**src/rtl/alu_result_stage.sv**
```systemverilog
// alu_result_stage: registered result FIFO behind the 64-bit ALU, with per-entry status flags,
// a sticky zero flag and a saturating pop counter. Define ALU_RES_PARITY_EN to add res_parity.
module alu_result_stage #(
  parameter int WIDTH = 64,
  parameter int DEPTH = 2,
  parameter int CNT_W = 16
) (
  input  logic             clk,
  input  logic             rst_n,
  input  logic             in_valid,
  output logic             in_ready,
  input  logic [3:0]       in_opcode,
  input  logic [WIDTH-1:0] in_result,
  output logic             res_valid,
  input  logic             res_ready,
  output logic [3:0]       res_opcode,
  output logic [WIDTH-1:0] res_data,
  output logic             res_zero,
  output logic             res_neg,
  output logic             res_cmp,
  input  logic             sticky_clr,
  output logic             sticky_zero,
`ifdef ALU_RES_PARITY_EN
  output logic             res_parity,
`endif
  output logic [CNT_W-1:0] op_count
);
  localparam int PW = (DEPTH > 1) ? $clog2(DEPTH) : 1;
  localparam logic [PW:0] FULL_CNT = (PW+1)'(DEPTH);

  typedef struct packed {
    logic [3:0]       opcode;
    logic [WIDTH-1:0] data;
    logic             zero;
    logic             neg;
    logic             cmp;
`ifdef ALU_RES_PARITY_EN
    logic             parity;
`endif
  } entry_t;

  entry_t            mem_q [DEPTH];
  entry_t            head_q, head_d, new_entry;
  logic [PW-1:0]     wr_ptr_q, wr_ptr_d, rd_ptr_q, rd_ptr_d;
  logic [PW:0]       count_q, count_d;
  logic              valid_q;
  logic              sticky_q, sticky_d;
  logic [CNT_W-1:0]  op_count_q, op_count_d;
  logic              push, pop;

  // Handshakes: a transfer happens on a rising edge where valid && ready. in_ready depends
  // only on the registered fill level; res_valid holds with stable head fields until popped.
  assign in_ready = (count_q != FULL_CNT);
  assign push     = in_valid && in_ready;
  assign pop      = valid_q && res_ready;

  always_comb begin
    new_entry        = '0;
    new_entry.opcode = in_opcode;
    new_entry.data   = in_result;
    new_entry.zero   = (in_result == '0);
    new_entry.neg    = in_result[WIDTH-1];
    new_entry.cmp    = ((in_opcode == 4'd6) || (in_opcode == 4'd9) || (in_opcode == 4'd11))
                       && in_result[0];
`ifdef ALU_RES_PARITY_EN
    new_entry.parity = ^in_result;
`endif
  end

  // Head register is reloaded whenever the entry at the read pointer changes; it holds when empty.
  always_comb begin
    wr_ptr_d = wr_ptr_q + PW'(push);
    rd_ptr_d = rd_ptr_q + PW'(pop);
    count_d  = count_q + (PW+1)'(push) - (PW+1)'(pop);
    head_d   = head_q;
    if (count_d != '0) begin
      if ((count_q == '0) || (pop && (count_q == (PW+1)'(1)))) head_d = new_entry;
      else                                                      head_d = mem_q[rd_ptr_d];
    end
  end

  always_comb begin
    sticky_d = sticky_q;
    if (pop && head_q.zero) sticky_d = 1'b1;
    else if (sticky_clr)    sticky_d = 1'b0;
    op_count_d = op_count_q;
    if (pop && (op_count_q != '1)) op_count_d = op_count_q + 1'b1;
  end

  always_ff @(posedge clk) begin
    if (push) mem_q[wr_ptr_q] <= new_entry;
  end

  always_ff @(posedge clk or negedge rst_n) begin
    if (!rst_n) begin
      wr_ptr_q   <= '0;
      rd_ptr_q   <= '0;
      count_q    <= '0;
      valid_q    <= 1'b0;
      head_q     <= '0;
      sticky_q   <= 1'b0;
      op_count_q <= '0;
    end else begin
      wr_ptr_q   <= wr_ptr_d;
      rd_ptr_q   <= rd_ptr_d;
      count_q    <= count_d;
      valid_q    <= (count_d != '0);
      head_q     <= head_d;
      sticky_q   <= sticky_d;
      op_count_q <= op_count_d;
    end
  end

  assign res_valid   = valid_q;
  assign res_opcode  = head_q.opcode;
  assign res_data    = head_q.data;
  assign res_zero    = head_q.zero;
  assign res_neg     = head_q.neg;
  assign res_cmp     = head_q.cmp;
  assign sticky_zero = sticky_q;
  assign op_count    = op_count_q;
`ifdef ALU_RES_PARITY_EN
  assign res_parity  = head_q.parity;
`endif

endmodule

```
**config.mk**
```make
export PLATFORM = ihp-sg13g2
export DESIGN_NAME = alu_result_stage
export DESIGN_NICKNAME = d
export VERILOG_FILES = /design/src/rtl/alu_result_stage.sv
export SDC_FILE = /design/constraint.sdc
export NUM_CORES = 1
export LEC_CHECK = 0
export BUFFER_PORTS_ARGS = -buffer_cell sg13g2_buf_2
export CAP_MARGIN = 25
export CORE_ASPECT_RATIO = 0.8
export CORE_MARGIN = 25
export CORE_UTILIZATION = 56
export DETAILED_ROUTE_END_ITERATION = 12
export PLACE_DENSITY_LB_ADDON = 0.1
export SETUP_SLACK_MARGIN = 0.05
export SLEW_MARGIN = 20
export SYNTH_ARGS = -nofsm -noshare
export SYNTH_HDL_FRONTEND = slang
export SYNTH_SLANG_ARGS = --single-unit
```
**constraint.sdc**
```tcl
create_clock -name clk -period 1.8 [get_ports clk]
set_input_delay 0.45 -clock clk [delete_from_list [all_inputs] [get_ports clk]]
set_output_delay 0.45 -clock clk [all_outputs]
set_load 0.02 [all_outputs]
```
==> metrics.cfg, run 1 <==
[pwr]
clkPwrFrac=0.190
p_leak_nw=779
p_per_area_nw_per_um2=975
pwr-share-comb=0.319
switchingPower_mw=5.97
seq_power_share=0.491
p_int_mw=17.4
sw_frac_of_total=0.256
vdd_ir_drop_max_uv=16800

[final_layout]
final_cell_area_sq_um=23900
drive_above_1_share=0.192
syn_to_final_growth_pct=24.7
diodes=0
nets=1369
final_cell_mix=dfrbpq_1, mux2_1, buf_2, o21ai_1, tiehi
final_common_cell=dfrbpq_1
final_cell_count_no_fill=1297

[synthesis]
syn_avg_cell_area_sq_um=21.4
synth_warnings=1
synth_area_sq_um=19200
ys_seq_area_frac=0.592
ys.flop_type=dfrbpq_1
post_synth_num_cell_types=29
synth_seq_cells=232
synthCells=899

[routing]
drt_wl_total_mm=38.0
dr.pass1.iters=4
vias=7522
wl_per_cell_um=29.3
wl_metal2_mm=20.7
antenna_left=0
wl_metal4_um=493
wl_metal3_mm=16.9
drcViolationCount=0
drt_iter0_markers=330
via_per_inst=5.80

[place]
place_area_sq_um=22300
gp_congestion=0.537
dp_slack_ps=105
place_hpwl_mm=29.5
portBuffers=162
place_inst=1256

[clock_tree]
cts_buffer_depth=3
cts_resized=0
ctsHtreeMaxLevel=3
clockRootBuffer=buf_8
postCtsSetupBuffers=0
clock_sinks=232
cts_hold_buf=0
cts_tree=built
clkLatencyLatePin_ps=290
cts_made_buffers=38
clk_pin_slew_ps=20

[sta]
fin_tns_setup_ps=0
setup_violations=0
hold_viol_final=0
relSlewSlack=0.851
drv_fanout=0
tightest_slew_ps=373
period_needed_ps=1420
fmax_ghz=0.704
skew_ps=7.26
fin_ws_ps=379
rsz0062_at_grt=no
slew_violations=0
finalCritPeriodShare=0.789

[worst_setup_path]
cp.arrival_ps=1580
worstSetupStartpointType=register
crit_type=reg2reg
crit_fanout=8
cp.required_ps=1960
critPathCaptureType=register

[global_route]
metal4_usage=0.000799
grt_busiest_layer=Metal2
metal3_usage=0.146
globalRouteTotalUtil=0.0902
grt.overflow.total=0
antenna_found_initial=0
metal2_usage=0.223
grt_max_degree=9
grt_pass1_vias=7999
grt_first_pass_wirelength_mm=57.6

[floorplanning]
die-area_sq_um=55400
ioPinCount=163
die_y_um=216
dieWidth_um=257
core_area_sq_um=33500
tap_cells=0
fp-row-count=43
start_util=0.572

[flow_run]
cap_violations=0

[hold_path]
hold_class=reg2reg

[status]
status=finished clean

## sequential cells by signal, indices dropped and copies added, names as in the netlist
register     flops
mem_q          140
res_cmp          1
res_valid        1
res_data        64
count_q          2
sticky_zero      1
op_count        16
res_zero         1
rd_ptr_q         1
res_opcode       4
wr_ptr_q         1
## per-layer routing
metal   part of all wire  vias up
Metal2              0.54     3440
Metal3              0.44       97
Metal5                 0        -
Metal4             0.013        0
Metal1                 -     3985
## synth_stat cells (2+ instances only)
cell | n | area [sq um]
nand2_1 | 81 | 588
dfrbpq_1 | 232 | 11400
buf_1 | 23 | 167
and2_1 | 4 | 36.3
and4_1 | 2 | 29.0
or2_1 | 3 | 27.2
a21oi_1 | 12 | 109
nand2_2 | 2 | 21.8
nand3_1 | 7 | 63.5
o21ai_1 | 145 | 1320
buf_2 | 32 | 290
nor2_1 | 77 | 559
xnor2_1 | 9 | 131
nand4_1 | 9 | 98.0
buf_8 | 4 | 94.3
nor2b_1 | 2 | 18.1
a21o_1 | 5 | 63.5
buf_4 | 3 | 43.5
nor3_1 | 3 | 27.2
nor4_1 | 17 | 185
mux2_1 | 211 | 3830
xor2_1 | 2 | 29.0
inv_1 | 8 | 43.5
## worst max-delay path: stages (launching register included)
cell and delay [ps]:
dfrbpq_1 260, nand2b_1 140, nand2_2 100, nor2_1 140, buf_1 220, buf_1 210
mux2_1 220
## per-stage QoR
| step | utilization | power, mW | hold WS [ps] |
|---|---|---|---|
| final | 0.714 | 23.3 | 283 |
| after global placement | 0.664 | 18.8 | 271 |
| after CTS | 0.714 | 23.5 | 284 |
| after global routing | 0.714 | 24.4 | 294 |
| after floorplan | - | 16.4 | 262 |
| after detailed placement | 0.664 | 19.0 | 276 |
## cells by family (layout without fill, tap and decap cells)
family / count (synthesis) / count (layout) / share of synthesized area
simple gates: 210 / 210 / 0.0878
compound gates: 162 / 162 / 0.0775
buf+inv: 71 / 330 / 0.0336
other cells: 1 / 140 / 0.000378
mux: 212 / 212 / 0.200
flops: 232 / 232 / 0.592
xor+xnor: 11 / 11 / 0.00832
## worst paths after layout
path / slack (ps) / from / depth (start not counted) / endpoint
min: 280 / res_data[58]$_DFFE_PN0P_ / 2 / res_data[58]$_DFFE_PN0P_
max in group asynchronous: 890 / rst_n / 3 / res_data[53]$_DFFE_PN0P_
min reg2reg: 280 / res_data[58]$_DFFE_PN0P_ / 2 / res_data[58]$_DFFE_PN0P_
max reg2reg: 380 / count_q[0]$_DFF_PN0_ / 6 / mem_q[0][63]$_DFFE_PP_
max: 380 / count_q[0]$_DFF_PN0_ / 6 / mem_q[0][63]$_DFFE_PP_
min in group asynchronous: 440 / rst_n / 1 / res_data[45]$_DFFE_PN0P_
## final cells by class
| cell class | instances | area [sq um] |
|---|---|---|
| clock buffer | 41 | 1660 |
| sequential | 232 | 11400 |
| fill | 1494 | 9610 |
| timing repair buffer | 280 | 2660 |
| inverter | 9 | 50.8 |
| multi-input combinational | 595 | 7180 |
| tie | 140 | 1020 |
## power groups by stage
stage	sequential [mW]	combinational, mW	clock (mW)
floorplan	11.7	4.67	0
CTS	11.5	7.51	4.46
global route	11.7	8.12	4.65
finish	11.5	7.43	4.43
global placement	11.5	7.35	0
detailed placement	11.5	7.45	0
(Power assumes the default switching activity.)
==> run 2: changes to the inputs <==
--- a/config.mk
+++ b/config.mk
@@ -5,6 +5,7 @@
 export SDC_FILE = /design/constraint.sdc
 export NUM_CORES = 1
 export LEC_CHECK = 0
+export ABC_AREA = 1
 export BUFFER_PORTS_ARGS = -buffer_cell sg13g2_buf_2
 export CAP_MARGIN = 25
 export CORE_ASPECT_RATIO = 0.8
==> constraint.sdc (replaced) <==
create_clock -name clk -period 1.4 [get_ports clk]
set_input_delay 0.35 -clock clk [delete_from_list [all_inputs] [get_ports clk]]
set_output_delay 0.35 -clock clk [all_outputs]
set_load 0.02 [all_outputs]
==> metrics.cfg, run 2 <==
[worst_setup_path]
cp_num_buf_inv=2  ; unchanged
r2r_cells=12  ; +6
cp.arrival_ps=1630  ; +50 ps
r2r_end=op_count[3]$_DFFE_PN0P_
rrSetupSlack_ps=-60  ; -440 ps
cp_slowest_stage_delay_ps=190  ; -70 ps
crit_type=reg2reg
slowest_stage=dfrbpq_2
cp_cell_sequence=nand2_2 > nor3_2 > nand4_1 > buf_2 > nor3_2 > nand3_1 > nor3_2 > nand3_1 > nand2_2 > buf_8 > nand2_2 > nand2_2
crit_end=op_count[3]$_DFFE_PN0P_
crit_fanout=8  ; unchanged
worst-path-stages=12  ; +6
cp_top_family=simple AND/OR/NAND/NOR gates
worstSetupStartpointType=register
critPathCaptureType=register
r2r_start=op_count[1]$_DFFE_PN0P_
cp.required_ps=1570  ; -390 ps
crit_top_cell=nand2_2
critPathLaunch=op_count[1]$_DFFE_PN0P_

[sta]
setup_violations=16  ; +16
tightest_slew_ps=232  ; -141 ps
fmax_ghz=0.684  ; -2.9%
relSlewSlack=0.908  ; +0.0564
finalCritPeriodShare=1.04  ; +0.256
rsz0062_at_grt=yes
period_needed_ps=1460  ; +42.0 ps
slew_violations=0  ; unchanged
whs_ps=209  ; -74.1 ps
fin_ws_ps=-62.9  ; -442 ps
skew_ps=8.17  ; +0.909 ps
drv_fanout=0  ; unchanged
fin_tns_setup_ps=-650  ; -650 ps
hold_viol_final=0  ; unchanged

[routing]
drt_iter0_markers=426  ; +29%
wl_metal4_um=893  ; +81%
wl_per_cell_um=23.5  ; -20%
antenna_left=0  ; unchanged
wl_metal3_mm=18.1  ; +7.4%
drcViolationCount=0  ; unchanged
drt_wl_total_mm=41.2  ; +8.3%
wl_metal2_mm=22.2  ; +7.4%
via_per_inst=5.45  ; -6.1%
vias=9533  ; +27%
dr.pass1.iters=5  ; +1
top_layer=Metal5

[hold_path]
hold_class=in2reg

[pwr]
p_leak_nw=669  ; -14%
vdd_ir_drop_max_uv=33500  ; +99%
p_per_area_nw_per_um2=1260  ; +29%
finalPower_mw=33.6  ; +44%

[floorplanning]
dieWidth_um=259  ; +0.81%
die-area_sq_um=56300  ; +1.6%
core_area_sq_um=33900  ; +0.93%
fp-row-count=43  ; unchanged
ioPinCount=163  ; unchanged
die_y_um=217  ; +0.78%
start_util=0.579  ; +0.00625
tap_cells=0  ; unchanged

[synthesis]
synth_warnings=1  ; unchanged
post_synth_num_cell_types=25  ; -14%
synthTopCellsByCount=o21ai_1, nand2_1, dfrbpq_1
ys_seq_area_frac=0.580  ; -0.0118
yosys.area.top_type_share=0.580  ; -0.0118
yosys.area.top_type=dfrbpq_1
synth_seq_cells=232  ; unchanged
synth_most_common_cell=o21ai_1
synth_area_sq_um=19600  ; +2.0%
synthCells=1223  ; +36%
synthTopCellsByArea=dfrbpq_1, o21ai_1, nand2_1
syn_avg_cell_area_sq_um=16.0  ; -25%
ys.flop_type=dfrbpq_1

[flow_run]
cap_violations=0  ; unchanged

[global_route]
grt_max_degree=9  ; unchanged
antenna_found_initial=0  ; unchanged
grt_first_pass_wirelength_mm=62.2  ; +7.9%
globalRouteTotalUtil=0.0920  ; +0.00183
grt_pass1_vias=9654  ; +21%
grt.overflow.total=0  ; unchanged

[clock_tree]
cts_tree=built
clockRootBuffer=buf_8
clock_sinks=232  ; unchanged
cts_made_buffers=38  ; unchanged
clk_pin_slew_ps=20  ; about the same
cts_buffer_depth=3  ; unchanged
clkLatencyLatePin_ps=290  ; about the same
cts_hold_buf=0  ; unchanged
ctsHtreeMaxLevel=3  ; unchanged

[final_layout]
final_common_cell=o21ai_1
largest_register=mem_q
syn_to_final_growth_pct=36.0
largest_register_ffs=140  ; unchanged
drive_above_1_share=0.223  ; +0.0314
nets=1822  ; +33%
n_fill_cell=1424  ; -4.7%
diodes=0  ; unchanged
final_cell_mix=o21ai_1, nand2_1, dfrbpq_1, buf_2, buf_1

[place]
place_hpwl_mm=31.3  ; +6.2%
portBuffers=162  ; unchanged
gp_congestion=0.519  ; -3.3%

[status]
status=complete, but fails checks
violations=negative setup slack

-- run 2: where the power goes --
part           internal (mW)  switching [mW]  total [mW]
combinational           6.67            6.64        13.3
clock                   3.78            1.93        5.71
sequential              13.5            1.03        14.6
-- run 2: cells by family (layout without fill, tap and decap cells) --
group,count (synthesis),after routing,share of synthesized area
and+or+nand+nor,450,450,0.185
other,1,140,0.000370
AOI/OAI and AO/OA,357,357,0.165
xor gates and xnor gates,12,12,0.00889
buffers and inverters,169,557,0.0581
muxes,2,2,0.00185
DFF,232,232,0.580
-- run 2: layout make-up --
type | instances | area (sq um) | share of cell area
tie cells | 140 | 1020 | 0.0381
repair buffers | 432 | 4910 | 0.184
multi-input cells | 821 | 7210 | 0.271
clock buffers | 41 | 1660 | 0.0624
inverters | 84 | 472 | 0.0177
flip-flops and latches | 232 | 11400 | 0.427
-- run 2: worst min-delay path by stage --
| stage | startpoint | endpoint | cells past startpoint |
|---|---|---|---|
| 2_1_floorplan | mem_q[0][10]$_DFFE_PP_ | mem_q[0][10]$_DFFE_PP_ | 2 |
| 3_5_place_dp | mem_q[0][63]$_DFFE_PP_ | mem_q[0][63]$_DFFE_PP_ | 2 |
| 6_report | sticky_clr | sticky_zero$_DFFE_PN0P_ | 2 |
| 3_3_place_gp | mem_q[0][63]$_DFFE_PP_ | mem_q[0][63]$_DFFE_PP_ | 2 |
| 5_1_grt | sticky_clr | sticky_zero$_DFFE_PN0P_ | 2 |
| 4_1_cts | sticky_clr | sticky_zero$_DFFE_PN0P_ | 2 |
-- run 2: what timing repair did --
item                                   CTS  global route
endpoints found under the hold margin    0             0
resized for setup                       19            80
pin swaps                               12            27
setup buffers                           15            25
setup endpoints to repair               78           138
-- run 2: routing by layer --
| metal | global-route usage | vias to the layer above |
|---|---|---|
| Metal4 | 0.000835 | 2 |
| Metal1 | - | 5122 |
| Metal2 | 0.220 | 4260 |
| Metal3 | 0.153 | 149 |
| Metal5 | 0 | - |
-- run 2: metrics by stage --
step / cell area (sq um) / worst slack [ps] / util / cells
after global routing: 26600 / -179 / 0.787 / 1750
after CTS: 25800 / -97.3 / 0.763 / 1729
after detailed placement: 24000 / -259 / 0.708 / 1674
after floorplan: 20700 / -300 / - / 1362
after global placement: 24000 / -267 / 0.708 / 1671
final: 26600 / -62.9 / 0.787 / 1750
==> run 3: changes to the inputs <==
--- a/config.mk
+++ b/config.mk
@@ -12,7 +12,7 @@
 export CORE_MARGIN = 25
 export CORE_UTILIZATION = 56
 export DETAILED_ROUTE_END_ITERATION = 12
-export PLACE_DENSITY_LB_ADDON = 0.1
+export PLACE_DENSITY = 0.81
 export SETUP_SLACK_MARGIN = 0.05
 export SLEW_MARGIN = 20
 export SYNTH_ARGS = -nofsm -noshare
==> metrics.cfg, run 3 (synthesized netlist as in run 2, its figures left out) <==
[status]
status=complete, but fails checks
violations=negative setup slack

[sta]
skew_ps=5.70  ; -2.48 ps
hold_viol_final=0  ; unchanged
slew_violations=0  ; unchanged
tightest_slew_ps=239  ; +7.75 ps
fmax_ghz=0.665  ; -2.8%
drv_fanout=0  ; unchanged
period_needed_ps=1500  ; +42.0 ps
rsz0062_at_grt=yes
setup_violations=16  ; unchanged
relSlewSlack=0.904  ; -0.00309
fin_ws_ps=-105  ; -42.0 ps
finalCritPeriodShare=1.07  ; +0.0300

[worst_setup_path]
crit_fanout=7  ; -1
r2r_end=op_count[4]$_DFFE_PN0P_
r2r_start=op_count[3]$_DFFE_PN0P_
cp.required_ps=1580  ; about the same
crit_end=op_count[4]$_DFFE_PN0P_
r2r_cells=11  ; -1
crit_type=reg2reg
rrSetupSlack_ps=-100  ; -40 ps
critPathCaptureType=register
worstSetupStartpointType=register
critPathLaunch=op_count[3]$_DFFE_PN0P_
cp.arrival_ps=1680  ; +50 ps

[floorplanning]
dieWidth_um=259  ; unchanged
ioPinCount=163  ; unchanged
die-area_sq_um=56300  ; unchanged
start_util=0.579  ; unchanged
fp-row-count=43  ; unchanged
core_area_sq_um=33900  ; unchanged
tap_cells=0  ; unchanged
die_y_um=217  ; unchanged

[place]
portBuffers=162  ; unchanged
place_inst=1654  ; -1.2%
gp_congestion=0.515  ; -0.85%
dp_slack_ps=-274  ; -14.9 ps
place_hpwl_mm=31.8  ; +1.5%

[global_route]
grt.overflow.total=0  ; unchanged
globalRouteTotalUtil=0.0928  ; +0.000798
grt_first_pass_wirelength_mm=62.9  ; +1.2%
grt_pass1_vias=9638  ; -0.17%
antenna_found_initial=0  ; unchanged
grt_max_degree=9  ; unchanged

[final_layout]
syn_to_final_growth_pct=35.3
drive_above_1_share=0.233  ; +0.0100
nets=1794  ; -1.5%
largest_register=mem_q
diodes=0  ; unchanged
largest_register_ffs=140  ; unchanged
final_cell_count_no_fill=1722  ; -1.6%
final_common_cell=o21ai_1
final_cell_mix=o21ai_1, nand2_1, dfrbpq_1, buf_2, tiehi

[routing]
drt_iter0_markers=449  ; +5.4%
vias=9641  ; +1.1%
wl_per_cell_um=24.6  ; +4.3%
antenna_left=0  ; unchanged
drcViolationCount=0  ; unchanged
via_per_inst=5.60  ; +2.8%
wl_metal4_mm=1.30  ; +46%
dr.pass1.iters=4  ; -1
wl_metal3_mm=18.0  ; -0.64%
drt_wl_total_mm=42.3  ; +2.6%
wl_metal2_mm=23.0  ; +3.5%
top_layer=Metal4

[flow_run]
cap_violations=0  ; unchanged

[pwr]
finalPower_mw=34.2  ; +1.9%
p_per_area_nw_per_um2=1290  ; +2.5%
p_leak_nw=691  ; +3.2%
vdd_ir_drop_max_uv=71500  ; +110%

[hold_path]
hp-start=sticky_clr
hold_class=in2reg

[clock_tree]
clockRootBuffer=buf_8
cts_made_buffers=38  ; unchanged
ctsHtreeMaxLevel=3  ; unchanged
cts_buffer_depth=3  ; unchanged
cts_hold_buf=0  ; unchanged
cts_tree=built
clkLatencyLatePin_ps=290  ; about the same
clock_sinks=232  ; unchanged
clk_pin_slew_ps=30  ; about the same

-- run 3: changes by cell type in the layout (fill, tap and decap cells not counted), sizes merged --
| cell | change |
|---|---|
| buf | -28 |
-- run 3: layer usage --
| metal | track usage | up-vias |
|---|---|---|
| Metal1 | - | 5068 |
| Metal2 | 0.227 | 4354 |
| Metal3 | 0.149 | 219 |
| Metal4 | 0.00288 | 0 |
| Metal5 | 0 | - |
-- run 3: stage by stage --
stage | setup TNS [ps] | instance area (sq um) | hold slack, ps | util
after floorplan | -4110 | 20700 | 266 | -
after global placement | -3690 | 23700 | 275 | 0.701
after detailed placement | -5730 | 23800 | 277 | 0.702
after CTS | -447 | 25600 | 200 | 0.755
after global routing | -4270 | 26500 | 183 | 0.783
final | -1520 | 26500 | 215 | 0.783
-- run 3: repair_timing --
action / CTS / global route
setup endpoints to repair: 67 / 90
setup buffers: 15 / 13
cloned: 0 / 0
endpoints found under the hold margin: 0 / 0
pin swaps: 10 / 16
gates resized for setup: 9 / 110
-- run 3: how the worst min path moves through the flow --
stage,end,depth (start not counted)
2_1_floorplan,mem_q[0][10]$_DFFE_PP_,2
6_report,sticky_zero$_DFFE_PN0P_,2
5_1_grt,sticky_zero$_DFFE_PN0P_,2
3_5_place_dp,mem_q[0][4]$_DFFE_PP_,2
4_1_cts,sticky_zero$_DFFE_PN0P_,2
3_3_place_gp,mem_q[0][45]$_DFFE_PP_,2
-- run 3: report_power, final --
| group | switching [mW] | total, mW | internal (mW) |
|---|---|---|---|
| combinational | 6.85 | 13.9 | 7.03 |
| sequential | 1.10 | 14.6 | 13.5 |
| clock | 1.92 | 5.70 | 3.79 |
| total | 9.87 | 34.2 | 24.4 |
-- run 3: area by class of cell --
type	instances	area, sq um
Clock buffer	41	1660
Fill cell	1351	7360
Inverter	84	474
Multi-Input combinational cell	821	7290
Sequential cell	232	11400
Tie cell	140	1020
Timing Repair Buffer	404	4680
-- run 3: worst max-delay path, cell delays in order, from the launching register on --
cell,delay (ps)
dfrbpq_2,190
inv_2,40
nor3_2,110
nand4_1,170
nor3_2,140
nand3_1,150
nor3_2,110
nand3_1,160
buf_1,120
buf_4,100
nand3_1,60
nand2_2,50
